===== config.mk =====
export PLATFORM = ihp-sg13g2
export DESIGN_NAME = adder_vector_sequencer_flat
export DESIGN_NICKNAME = d
export VERILOG_FILES = /design/src/rtl/adder_vector_sequencer_pkg.sv /design/src/rtl/adder_vector_sequencer_if.sv /design/src/rtl/adder_vector_sequencer_settle_timer.sv /design/src/rtl/adder_vector_sequencer.sv /design/src/flat_wrapper.sv
export SDC_FILE = /design/constraint.sdc
export NUM_CORES = 1
export LEC_CHECK = 0
export BUFFER_PORTS_ARGS = -buffer_cell sg13g2_buf_2
export CORE_AREA = 24 24 87 90
export DETAILED_ROUTE_END_ITERATION = 6
export DIE_AREA = 0 0 111 114
export PLACE_DENSITY = 0.79
export RECOVER_POWER = 50
export SLEW_MARGIN = 0
export SYNTH_ARGS = -nofsm -noshare
export SYNTH_HDL_FRONTEND = slang
export SYNTH_SLANG_ARGS = --single-unit

===== constraint.sdc =====
create_clock -name clk -period 3.2 [get_ports clk]
set_input_delay 0.32 -clock clk [delete_from_list [all_inputs] [get_ports clk]]
set_output_delay 0.32 -clock clk [all_outputs]
set_load 0.01 [all_outputs]

===== src/rtl/adder_vector_sequencer_pkg.sv =====
// Shared types and widths for the adder vector sequencer.
//   state_e      : sequencer FSM states
//   VEC_W/OUT_W  : stimulus vector width / adder result width {carry,sum}
//   ERR_W        : failing-vector counter width (holds 0..8)
//   NUM_IMPL     : number of adder implementations compared
//   TIMER_W      : settle timer width (SETTLE_CYCLES up to 15)
package adder_vector_sequencer_pkg;

  localparam int unsigned VEC_W    = 3;
  localparam int unsigned OUT_W    = 2;
  localparam int unsigned ERR_W    = 4;
  localparam int unsigned NUM_IMPL = 3;
  localparam int unsigned TIMER_W  = 4;

  typedef enum logic [1:0] {
    StIdle,
    StSettle,
    StSample,
    StDone
  } state_e;

  // Reference full-adder result {carry,sum} for vector {a,b,c}.
  function automatic logic [OUT_W-1:0] expected_sum(input logic [VEC_W-1:0] v);
    return {1'b0, v[2]} + {1'b0, v[1]} + {1'b0, v[0]};
  endfunction

endpackage


===== src/rtl/adder_vector_sequencer_if.sv =====
// Bus between the sequencer and the adders under check.
//   master : sequencer side (drives a/b/c and results, receives start and y_*)
//   slave  : environment side (drives start and y_*, observes the rest)
interface adder_vector_sequencer_if;
  import adder_vector_sequencer_pkg::*;

  logic                start;
  logic                a;
  logic                b;
  logic                c;
  logic [OUT_W-1:0]    y_tr;
  logic [OUT_W-1:0]    y_gate;
  logic [OUT_W-1:0]    y_assign;
  logic                busy;
  logic                done;
  logic                pass;
  logic [ERR_W-1:0]    err_count;
  logic [NUM_IMPL-1:0] impl_fail;
  logic [VEC_W-1:0]    first_fail_vec;
  logic                fail_valid;

  modport master (
    input  start, y_tr, y_gate, y_assign,
    output a, b, c, busy, done, pass, err_count, impl_fail, first_fail_vec, fail_valid
  );

  modport slave (
    output start, y_tr, y_gate, y_assign,
    input  a, b, c, busy, done, pass, err_count, impl_fail, first_fail_vec, fail_valid
  );

endinterface


===== src/rtl/adder_vector_sequencer_settle_timer.sv =====
// Loadable down-counter that holds each vector for its settle time.
//   clk, rst : clock, asynchronous active-high reset
//   load     : load load_val (has priority over dec)
//   load_val : value to load
//   dec      : decrement by one, stopping at zero
//   zero     : count is zero
module adder_vector_sequencer_settle_timer #(
  parameter int unsigned Width = 4
) (
  input  logic             clk,
  input  logic             rst,
  input  logic             load,
  input  logic [Width-1:0] load_val,
  input  logic             dec,
  output logic             zero
);

  logic [Width-1:0] count_q, count_d;

  always_comb begin
    count_d = count_q;
    if (load) begin
      count_d = load_val;
    end else if (dec && (count_q != '0)) begin
      count_d = count_q - Width'(1);
    end
  end

  always_ff @(posedge clk or posedge rst) begin
    if (rst) begin
      count_q <= '0;
    end else begin
      count_q <= count_d;
    end
  end

  assign zero = (count_q == '0);

endmodule


===== src/rtl/adder_vector_sequencer.sv =====
// Walks {a,b,c} through 000..111, holds each vector SETTLE_CYCLES cycles,
// then compares the three adder implementations against a+b+c and records
// failures.
//   clk, rst : clock, asynchronous active-high reset
//   bus      : master side of adder_vector_sequencer_if
//              start in; a/b/c stimulus out; y_tr/y_gate/y_assign in;
//              busy, done, pass, err_count, impl_fail, first_fail_vec,
//              fail_valid out
module adder_vector_sequencer
  import adder_vector_sequencer_pkg::*;
#(
  parameter int unsigned SETTLE_CYCLES = 4
) (
  input logic                      clk,
  input logic                      rst,
  adder_vector_sequencer_if.master bus
);

  localparam logic [TIMER_W-1:0] Reload  = TIMER_W'(SETTLE_CYCLES - 1);
  localparam logic [VEC_W-1:0]   LastVec = '1;

  state_e              state_q, state_d;
  logic [VEC_W-1:0]    vec_q, vec_d;
  logic [ERR_W-1:0]    err_q, err_d;
  logic [NUM_IMPL-1:0] impl_fail_q, impl_fail_d;
  logic [VEC_W-1:0]    first_q, first_d;
  logic                fail_valid_q, fail_valid_d;

  logic                timer_load, timer_dec, timer_zero;
  logic [OUT_W-1:0]    expected;
  logic [NUM_IMPL-1:0] mismatch;

  adder_vector_sequencer_settle_timer #(
    .Width (TIMER_W)
  ) u_settle_timer (
    .clk      (clk),
    .rst      (rst),
    .load     (timer_load),
    .load_val (Reload),
    .dec      (timer_dec),
    .zero     (timer_zero)
  );

  assign expected = expected_sum(vec_q);
  assign mismatch = {bus.y_assign != expected, bus.y_gate != expected, bus.y_tr != expected};

  always_comb begin
    state_d      = state_q;
    vec_d        = vec_q;
    err_d        = err_q;
    impl_fail_d  = impl_fail_q;
    first_d      = first_q;
    fail_valid_d = fail_valid_q;
    timer_load   = 1'b0;
    timer_dec    = 1'b0;

    unique case (state_q)
      StIdle, StDone: begin
        if (bus.start) begin
          state_d      = StSettle;
          vec_d        = '0;
          err_d        = '0;
          impl_fail_d  = '0;
          first_d      = '0;
          fail_valid_d = 1'b0;
          timer_load   = 1'b1;
        end
      end
      StSettle: begin
        if (timer_zero) begin
          state_d = StSample;
        end else begin
          timer_dec = 1'b1;
        end
      end
      StSample: begin
        // At most one increment per vector, so err never exceeds 8.
        if (|mismatch) begin
          err_d       = err_q + ERR_W'(1);
          impl_fail_d = impl_fail_q | mismatch;
          if (!fail_valid_q) begin
            first_d      = vec_q;
            fail_valid_d = 1'b1;
          end
        end
        if (vec_q != LastVec) begin
          vec_d      = vec_q + VEC_W'(1);
          timer_load = 1'b1;
          state_d    = StSettle;
        end else begin
          state_d = StDone;
        end
      end
      default: state_d = StIdle;
    endcase
  end

  always_ff @(posedge clk or posedge rst) begin
    if (rst) begin
      state_q      <= StIdle;
      vec_q        <= '0;
      err_q        <= '0;
      impl_fail_q  <= '0;
      first_q      <= '0;
      fail_valid_q <= 1'b0;
    end else begin
      state_q      <= state_d;
      vec_q        <= vec_d;
      err_q        <= err_d;
      impl_fail_q  <= impl_fail_d;
      first_q      <= first_d;
      fail_valid_q <= fail_valid_d;
    end
  end

  assign bus.a              = vec_q[2];
  assign bus.b              = vec_q[1];
  assign bus.c              = vec_q[0];
  assign bus.busy           = (state_q == StSettle) || (state_q == StSample);
  assign bus.done           = (state_q == StDone);
  assign bus.pass           = (state_q == StDone) && (err_q == '0);
  assign bus.err_count      = err_q;
  assign bus.impl_fail      = impl_fail_q;
  assign bus.first_fail_vec = first_q;
  assign bus.fail_valid     = fail_valid_q;

endmodule


===== src/flat_wrapper.sv =====
// flat-port wrapper written by rule: the top's interface ports become plain ports
module adder_vector_sequencer_flat import adder_vector_sequencer_pkg::*;
#(
  parameter int unsigned SETTLE_CYCLES = 4
)
  (clk, rst, bus_start, bus_y_tr, bus_y_gate, bus_y_assign, bus_a, bus_b, bus_c, bus_busy, bus_done, bus_pass, bus_err_count, bus_impl_fail, bus_first_fail_vec, bus_fail_valid);
  adder_vector_sequencer_if bus_i ();
  input logic clk;
  input logic rst;
  input wire logic [$bits(bus_i.start)-1:0] bus_start;
  input wire logic [$bits(bus_i.y_tr)-1:0] bus_y_tr;
  input wire logic [$bits(bus_i.y_gate)-1:0] bus_y_gate;
  input wire logic [$bits(bus_i.y_assign)-1:0] bus_y_assign;
  output wire logic [$bits(bus_i.a)-1:0] bus_a;
  output wire logic [$bits(bus_i.b)-1:0] bus_b;
  output wire logic [$bits(bus_i.c)-1:0] bus_c;
  output wire logic [$bits(bus_i.busy)-1:0] bus_busy;
  output wire logic [$bits(bus_i.done)-1:0] bus_done;
  output wire logic [$bits(bus_i.pass)-1:0] bus_pass;
  output wire logic [$bits(bus_i.err_count)-1:0] bus_err_count;
  output wire logic [$bits(bus_i.impl_fail)-1:0] bus_impl_fail;
  output wire logic [$bits(bus_i.first_fail_vec)-1:0] bus_first_fail_vec;
  output wire logic [$bits(bus_i.fail_valid)-1:0] bus_fail_valid;
  assign bus_i.start = bus_start;
  assign bus_i.y_tr = bus_y_tr;
  assign bus_i.y_gate = bus_y_gate;
  assign bus_i.y_assign = bus_y_assign;
  assign bus_a = bus_i.a;
  assign bus_b = bus_i.b;
  assign bus_c = bus_i.c;
  assign bus_busy = bus_i.busy;
  assign bus_done = bus_i.done;
  assign bus_pass = bus_i.pass;
  assign bus_err_count = bus_i.err_count;
  assign bus_impl_fail = bus_i.impl_fail;
  assign bus_first_fail_vec = bus_i.first_fail_vec;
  assign bus_fail_valid = bus_i.fail_valid;
  adder_vector_sequencer #(.SETTLE_CYCLES(SETTLE_CYCLES)) u_core (.clk(clk), .rst(rst), .bus(bus_i));
endmodule

## Word level (Yosys, flattened, before mapping)

Cells that the tools add are included.

- Memories: 0
- Output and inout port bits: 17
- Memory bits (read-only): 0
- Memory bits (writable): 0
- Bits in registers: 20
- Bits in latches: 0
- Input bits: 9
- Word-level logic and storage cells: 65

- Equality and inequality tests: 12
- Div/mod/pow operators: 0
- Multipliers: 0
- Multiplexer cells: 25
- Reduce and logical (&&, ||, !) cells: 15
- Bitwise logic cells: 1
- Add/subtract/negate cells: 5
- Magnitude comparators: 0
- Shift-type cells: 0

Operator list:

| kind | count |
|---|---|
| $pmux 3 s2 | 3 |
| $mux 4 | 4 |
| $mux 3 | 5 |
| $logic_not 4->1 | 2 |
| $pmux 4 s2 | 1 |
| $mux 1 | 6 |
| $mux 2 | 3 |
| $ne 2x1->1 const B | 3 |
| $ne 2x2->1 | 3 |
| $pmux 2 s3 | 1 |
| $reduce_and 3->1 | 2 |
| $add 4x1->4 const B | 1 |
| $eq 2x2->1 const B | 2 |
| $ne 2x2->1 const B | 2 |
| $pmux 1 s2 | 2 |
| $reduce_and 4->1 | 1 |
| $reduce_bool 2->1 | 2 |
| $reduce_bool 4->1 | 1 |
| $sub 4x1->4 const B | 1 |
| $add 3x1->3 const B | 1 |
| $ne 3x3->1 const B | 1 |
| $or 3x3->3 | 1 |
| $reduce_or 3->1 | 1 |
| $add 1x1->2 | 1 |
| 7 further kinds | 8 |

## Logic depth before layout (Yosys ltp)

Gate-level depths: netlist of the first run.

- Depth after elaboration: 6
- Mapped depth: 7
- Gate-level depth less buffers: 6

## Cells and area by module

From an unflattened synthesis of the first run, not the netlist that was laid out.

- Cell total of the unflattened synthesis: 147
- Area total of the unflattened synthesis: 2269.7 µm²

By module, submodules not included:

| module | times used | sequential area each (µm²) | cells an instance | area an instance (µm²) |
|---|---|---|---|---|
| adder_vector_sequencer | 1 | 783.8 | 120 | 1854.2 |
| adder_vector_sequencer_settle_timer | 1 | 196.0 | 27 | 415.5 |

## Worst setup path after synthesis of the first run

No wires, ideal clock.

- Kind: register -> register
- Start: register u_core.vec_q[1]
- End: register u_core.err_q[3], in the netlist u_core.bus.err_count[3]
- Buffers on the path: 1
- Required time: 3.078 ns
- Clock period less this slack: 1.235 ns
- Stages on the path, launching flop included: 8
- Data arrival time: 1.113 ns
- Setup slack: 1.965 ns
- Setup time: 0.122 ns
- Path through: dfrbpq_1 -> buf_8 -> or2_1 -> o21ai_1 -> a22oi_1 -> nor3_2 -> or4_1 -> mux2_1

- Longest elaborated chain between the ends: 6
- Elaborated cells on any way between the ends: 8
- Those cells by class: add/sub: 2; eq/ne: 4; reduce/logical: 2

RTL lines:

| element | line | text |
|---|---|---|
| start, declared | adder_vector_sequencer.sv:23 | `logic [VEC_W-1:0] vec_q, vec_d;` |
| start signal, assigned | adder_vector_sequencer.sv:108 | `vec_q <= vec_d;` |
| $add 1x1->2 * | adder_vector_sequencer_pkg.sv:24 | `return {1'b0, v[2]} + {1'b0, v[1]} + {1'b0, v[0]};` |
| $add 2x1->2 * | adder_vector_sequencer_pkg.sv:24 |  |
| $ne 2x2->1 | adder_vector_sequencer.sv:45 | `assign mismatch = {bus.y_assign != expected, bus.y_gate != expected, bus.y_tr != expected};` |
| $reduce_or 3->1 * | adder_vector_sequencer.sv:78 | `if (\|mismatch) begin` |
| $ne 2x1->1 (no line) * | - |  |
| $reduce_and 3->1 (no line) * | - |  |
| end signal, assigned | adder_vector_sequencer.sv:109 | `err_q <= err_d;` |
| end, declared | adder_vector_sequencer.sv:24 | `logic [ERR_W-1:0] err_q, err_d;` |

Every way passes the cells marked *; elsewhere a longest branch is shown, timed or not.
A chain may end at the register's enable or synchronous reset.

## Worst setup path in the final report of the first run

Same ends and word-level chain as after synthesis.

==> flow_summary.yaml, run 1 <==
setup_path:
  crit_start: "u_core.vec_q[1]"
  critPathKind: "reg2reg"
  crit_fanout: 8
  startpoint_type: "flop"
  cpMostUsedCell: "buf_1"
  cpPeakStageDelay_ps: 240
  path_buf_inv: 2
  crit_path_end_kind: "flop"
  crit-reg2reg-launch: "u_core.vec_q[1]"
  critPathTopFamily: "buffers and inverters"
  worstPathRequired_ps: 3280
  crit_path_top_delay_cell: "xor2_1"
  crit_chain: "buf_1, xor2_1, a22oi_1, nor3_2, buf_1, or4_1, mux2_1"
  worstPathArrival_ps: 1580
timing:
  rsz0062_at_grt: "no"
  setup_viol: 0
  slew_headroom_pct: 91.34
  fmax_ghz: 0.6676
  worst_slew_pin_slew_ps: 217.2
  drv_fanout: 0
  final_max_slew_viol_count: 0
  tns_ps: 0
  clock_skew_ps: 5.553
  finalCriticalPeriod_ps: 1498
  fin_crit_sh_pct: 46.81
  hold_viol: 0
die:
  well_tap_count: 0
  floorplan.initialDensity_pct: 54.72
  core-area_um2: 3803
  dieArea_um2: 12650
  rows: 16
  die_w_um: 111
  top_level_ports: 26
  die_y_um: 114
final_layout:
  seqCellArea_um2: 979.8
  instances_no_fill: 172
  multi_input_area_um2: 978.0
  fin_nets: 183
  fill_cells: 218
  fin_util_pct: 62.17
  antenna_cells: 0
  syn2layout_area_growth_pct: 13.60
  layout-drive-gt1-share_pct: 14.53
routing:
  route.metal4.wl_um: 149
  num_vias: 1099
  routedWlPerCell_um: 24.37
  drt-initial-drc-count: 88
  ant_nets: 0
  routed_wirelength_um: 4192
  wl_metal2_um: 2085
  route.metal3.wl_um: 1957
  drtPass1Iterations: 4
  vias_per_cell: 6.390
  drc_errors: 0
synthesis:
  synthesis.area_um2: 2081
  syn-num-nets: 145
  syn-instance-count: 136
  synth_seq_cells: 20
  yosys.cell_types.count: 28
  ys_warn_count: 1
  synth_top_area_cell: "dfrbpq_1"
  synth_top_cell_area_share_pct: 47.08
  syn_avg_cell_area_um2: 15.30
  ys_seq_area_share_pct: 47.08
  synth_area_leaders: "dfrbpq_1, o21ai_1, nand3_1"
min_path:
  worstHoldStart: "u_core.state_q[1]"
  min_path_type: "reg2reg"
place:
  dpl.hpwl_um: 3363
  port-buffer-count: 25
  placed_cells: 167
  place_congestion: 0.5276
global_route:
  grt_max_degree: 9
  track_usage_pct: 4.856
  antenna_found_initial: 0
  grt_pass1_vias: 1079
  grt_pass1_wl_um: 6681
  grt-ovfl-total: 0
clocking:
  clkTransAtPathRegs_ps: 60
  cts.hold.buffers_added: 0
  cts_setup_buffers: 0
  cts-resized-gates: 0
  clkSinkCount: 20
  root_buffer: "buf_2"
  cts_buffer_depth: 2
  clk_latency_ps: 190
  cts_buffers: 5
  cts_tree: "built"
  htreeDepth: 2
run_status:
  status: "complete, no violations"
power_and_ir_drop:
  p_per_area_nw_per_um2: 378.6
  peakVddDrop_mv: 5.049
  p_leak_uw: 0.09725
flow_run:
  maxCapViolCount: 0
## Yosys cell counts
| cell type | count |
|---|---|
| buf_1 | 2 |
| nand4_1 | 1 |
| a21o_2 | 1 |
| xor2_1 | 1 |
| buf_2 | 1 |
| nor2b_1 | 4 |
| nand2b_1 | 7 |
| inv_1 | 14 |
| and2_1 | 6 |
| or4_1 | 2 |
| or3_2 | 1 |
| a22oi_1 | 4 |
| nor2_1 | 4 |
| buf_8 | 1 |
| or3_1 | 1 |
| nor3_2 | 1 |
| a21oi_1 | 5 |
| nor4_1 | 5 |
| nand3_1 | 9 |
| xnor2_1 | 3 |
| a21o_1 | 5 |
| or2_1 | 1 |
| nand3b_1 | 3 |
| dfrbpq_1 | 20 |
| o21ai_1 | 24 |
| mux2_1 | 1 |
| nand2_1 | 8 |
| nor3_1 | 1 |
## kinds of logic (layout without fill, tap and decap cells)
kind of cell,count (synthesis),after routing,synth area share (%)
flip-flops,20,20,47.08
multiplexers,1,1,0.8719
AND/OR/NAND/NOR,54,54,24.85
AO/OA/AOI/OAI,39,39,18.48
XOR/XNOR,4,4,2.790
buffers and inverters,18,54,5.929
## final timing paths
check                           depth (start not counted)                       to  slack, ps
worst max register to register                          7  u_core.bus.err_count[3]       1700
worst max-delay path                                    7  u_core.bus.err_count[3]       1700
min in group asynchronous                               2          u_core.vec_q[0]        430
worst min register to register                          1        u_core.state_q[0]        300
worst min-delay path                                    1        u_core.state_q[0]        300
max in group asynchronous                               3  u_core.bus.impl_fail[2]       2510
## final cells by class
| cell class | instances | share of cell area (%) |
|---|---|---|
| timing repair buffer | 35 | 12.05 |
| clock buffer | 5 | 1.919 |
| inverter | 14 | 3.223 |
| multi-input combinational | 98 | 41.37 |
| sequential | 20 | 41.44 |
## metrics by stage
step	setup slack [ps]	power (uW)	cell area, um^2	hold slack (ps)
floorplan	1965	705.2	2081	276.6
global placement	1797	806.7	2333	273.9
detailed placement	1740	825.4	2333	279.5
CTS	1718	904.5	2379	300.8
global route	1558	955.0	2364	319.0
finish	1702	895.0	2364	304.9
## state kept, by name (all words and copies together) (netlist names)
signal / count
u_core.bus.first_fail_vec: 3
u_core.bus.err_count: 4
u_core.bus.impl_fail: 3
u_core.state_q: 2
u_core.bus.fail_valid: 1
u_core.vec_q: 3
u_core.u_settle_timer.count_q: 4
## power by group
part / switching, uW / internal (uW)
clock: 50.9 / 31.1
combinational: 192 / 128
sequential: 48.0 / 445
total: 291 / 604
## routing by layer
metal   global-route usage (%)  share of wire (%)
Metal2                   12.42                 50
Metal3                   7.644                 47
Metal4                       0                3.6
Metal5                       0                  0
## worst register-to-register path, stage by stage (launching register included)
cell and delay (ps):
dfrbpq_1 200, buf_1 170, xor2_1 240, a22oi_1 150
nor3_2 150, buf_1 190, or4_1 140, mux2_1 150
## placed cells by master, fill, tap and decap left out, types with 2 or more instances in the layout
cell type,count
nor2_1,4
a21o_1,5
a21oi_1,5
and2_1,6
o21ai_1,24
xnor2_1,3
nand3_1,9
or4_1,2
nor2b_1,4
nand2_1,8
dfrbpq_1,20
buf_1,18
nor4_1,5
a22oi_1,4
nand2b_1,7
inv_1,14
nand3b_1,3
buf_2,22
(Power assumes the default switching activity.)
==> inputs of run 2 (changes only) <==
--- a/config.mk
+++ b/config.mk
@@ -6,10 +6,10 @@
 export NUM_CORES = 1
 export LEC_CHECK = 0
 export BUFFER_PORTS_ARGS = -buffer_cell sg13g2_buf_2
-export CORE_AREA = 24 24 87 90
+export CORE_MARGIN = 24
+export CORE_UTILIZATION = 49
 export DETAILED_ROUTE_END_ITERATION = 6
-export DIE_AREA = 0 0 111 114
-export PLACE_DENSITY = 0.79
+export PLACE_DENSITY = 0.76
 export RECOVER_POWER = 50
 export SLEW_MARGIN = 0
 export SYNTH_ARGS = -nofsm -noshare
==> constraint.sdc (replaced) <==
create_clock -name clk -period 1.3 [get_ports clk]
set_input_delay 0.13 -clock clk [delete_from_list [all_inputs] [get_ports clk]]
set_output_delay 0.13 -clock clk [all_outputs]
set_load 0.01 [all_outputs]
==> run 2 against run 1 <==
  * First-iteration DRC count increased by 40%
  * Sequential power rose by 150%
  * Flip-flop and latch count did not move
  * Non-clock buffer count grew 11
  * Fmax increased by 19%
  * Critical path type unchanged
  * Largest power group unchanged
==> flow_summary.yaml, run 2 (synthesis gave the netlist of run 1 again) <==
place:
  placed_cells: 167
  port-buffer-count: 25
  place_congestion: 0.5382
  dpl_worst_slack_ps: 19.81
  dpl.hpwl_um: 3222
timing:
  rsz0062_at_grt: "yes"
  clock_skew_ps: 7.687
  final_max_slew_viol_count: 0
  worst_slew_pin_slew_ps: 221.8
  setup_viol: 0
  fin_crit_sh_pct: 96.62
  drv_fanout: 0
  hold_viol: 0
  fmax_ghz: 0.7961
  finalCriticalPeriod_ps: 1256
  slew_headroom_pct: 91.15
  setup_ws_ps: 43.89
clocking:
  root_buffer: "buf_2"
  cts_tree: "built"
  clkSinkCount: 20
  cts_buffers: 5
  cts_buffer_depth: 2
  clkTransAtPathRegs_ps: 60
  clk_latency_ps: 190
  htreeDepth: 2
die:
  die_w_um: 113.2
  rows: 16
  floorplan.initialDensity_pct: 53.10
  dieArea_um2: 12810
  die_y_um: 113.2
  top_level_ports: 26
  core-area_um2: 3919
  well_tap_count: 0
setup_path:
  startpoint_type: "flop"
  critPathKind: "reg2reg"
  crit_path_end_kind: "flop"
  worstPathRequired_ps: 1340
  worstPathArrival_ps: 1300
  crit_fanout: 7
global_route:
  track_usage_pct: 4.560
  grt_max_degree: 9
  antenna_found_initial: 0
  grt_pass1_vias: 1064
  grt-ovfl-total: 0
  grt_pass1_wl_um: 6343
routing:
  routed_wirelength_um: 3990
  routedWlPerCell_um: 21.80
  drt-initial-drc-count: 123
  route.metal4.wl_um: 129
  wl_metal2_um: 1997
  vias_per_cell: 5.891
  ant_nets: 0
  drc_errors: 0
  drtPass1Iterations: 4
  num_vias: 1078
  route.metal3.wl_um: 1863
run_status:
  status: "complete, no violations"
final_layout:
  fill_cells: 201
  layout_common_cells: "buf_1, o21ai_1, buf_2"
  multi_input_area_um2: 978.0
  layout-drive-gt1-share_pct: 16.94
  antenna_cells: 0
  instances_no_fill: 183
  fin_nets: 194
  seqCellArea_um2: 985.2
  final_common_cell: "buf_1"
  syn2layout_area_growth_pct: 18.66
power_and_ir_drop:
  p_leak_uw: 0.1039
  switching_power_uw: 703.6
  swShare_pct: 31.46
  combPwrFrac_pct: 36.3
  peakVddDrop_mv: 8.362
  p_per_area_nw_per_um2: 905.8
  p_seq_share_pct: 55.1
  p_int_uw: 1533
  clkPwrFrac_pct: 8.5
flow_run:
  maxCapViolCount: 0
min_path:
  min_path_type: "in2reg"
## run 2: changes by cell type in the layout (fill, tap and decap cells not counted)
cell      before  now
buf_1         18   26
dfrbpq_1      20   17
dfrbpq_2       0    3
buf_2         22   24
buf_8          0    1
## run 2: path summary, 6_finish.rpt
| kind | from | to | slack (ps) | cells after the start |
|---|---|---|---|---|
| worst max-delay path | u_core.vec_q[0] | u_core.bus.err_count[1] | 40 | 6 |
| worst min-delay path | bus_start | u_core.state_q[0] | 190 | 3 |
| worst max register to register | u_core.vec_q[0] | u_core.bus.err_count[1] | 40 | 6 |
| worst min register to register | u_core.bus.first_fail_vec[2] | u_core.bus.first_fail_vec[2] | 310 | 1 |
| max in group asynchronous | rst | u_core.bus.err_count[2] | 770 | 3 |
| min in group asynchronous | rst | u_core.state_q[0] | 240 | 2 |
## run 2: area by class of cell
cell class | count | area share (%)
sequential | 20 | 39.90
clock buffer | 5 | 1.837
inverter | 14 | 3.086
multi-input combinational | 98 | 39.60
timing repair buffer | 46 | 15.58
## run 2: layer usage
layer | vias up | share of wire [%] | track usage (%)
Metal2 | 463 | 50 | 11.25
Metal4 | 0 | 3.2 | 0.1133
Metal3 | 28 | 47 | 7.333
Metal5 | - | 0 | 0
Metal1 | 587 | - | -
## run 2: critical path: stages (launching register included)
cell and delay, ps:
dfrbpq_2 220, or2_1 140, o21ai_1 100, a22oi_1 130
nor3_2 200, o21ai_1 180, o21ai_1 150
## run 2: metrics by stage
| step | util, % | total power, uW | hold WS (ps) | instance area (um^2) | TNS, ps |
|---|---|---|---|---|---|
| final | 63.01 | 2237 | 186.2 | 2469 | 0 |
| after global routing | 63.01 | 2397 | 202.8 | 2469 | -47.88 |
| after CTS | 60.93 | 2211 | 183.2 | 2388 | 0 |
| after detailed placement | 59.58 | 2022 | 299.5 | 2335 | 0 |
| after global placement | 59.58 | 2001 | 293.0 | 2335 | 0 |
| after floorplan | - | 1736 | 263.5 | 2081 | 0 |
## run 2: repair_timing
item | in CTS | in global routing
endpoints found under the hold margin | 0 | 0
setup endpoints to repair | 2 | 8
pin swaps | 1 | 7
hold buffers | 0 | 0
setup buffers | 1 | 10
resized for setup | 0 | 6
## run 2: power groups by stage
stage               logic [uW]  clock network (uW)  registers (uW)
detailed placement         776                   0            1250
global placement           769                   0            1230
global route               922                 221            1250
finish                     813                 191            1230
CTS                        785                 195            1230
floorplan                  507                   0            1230
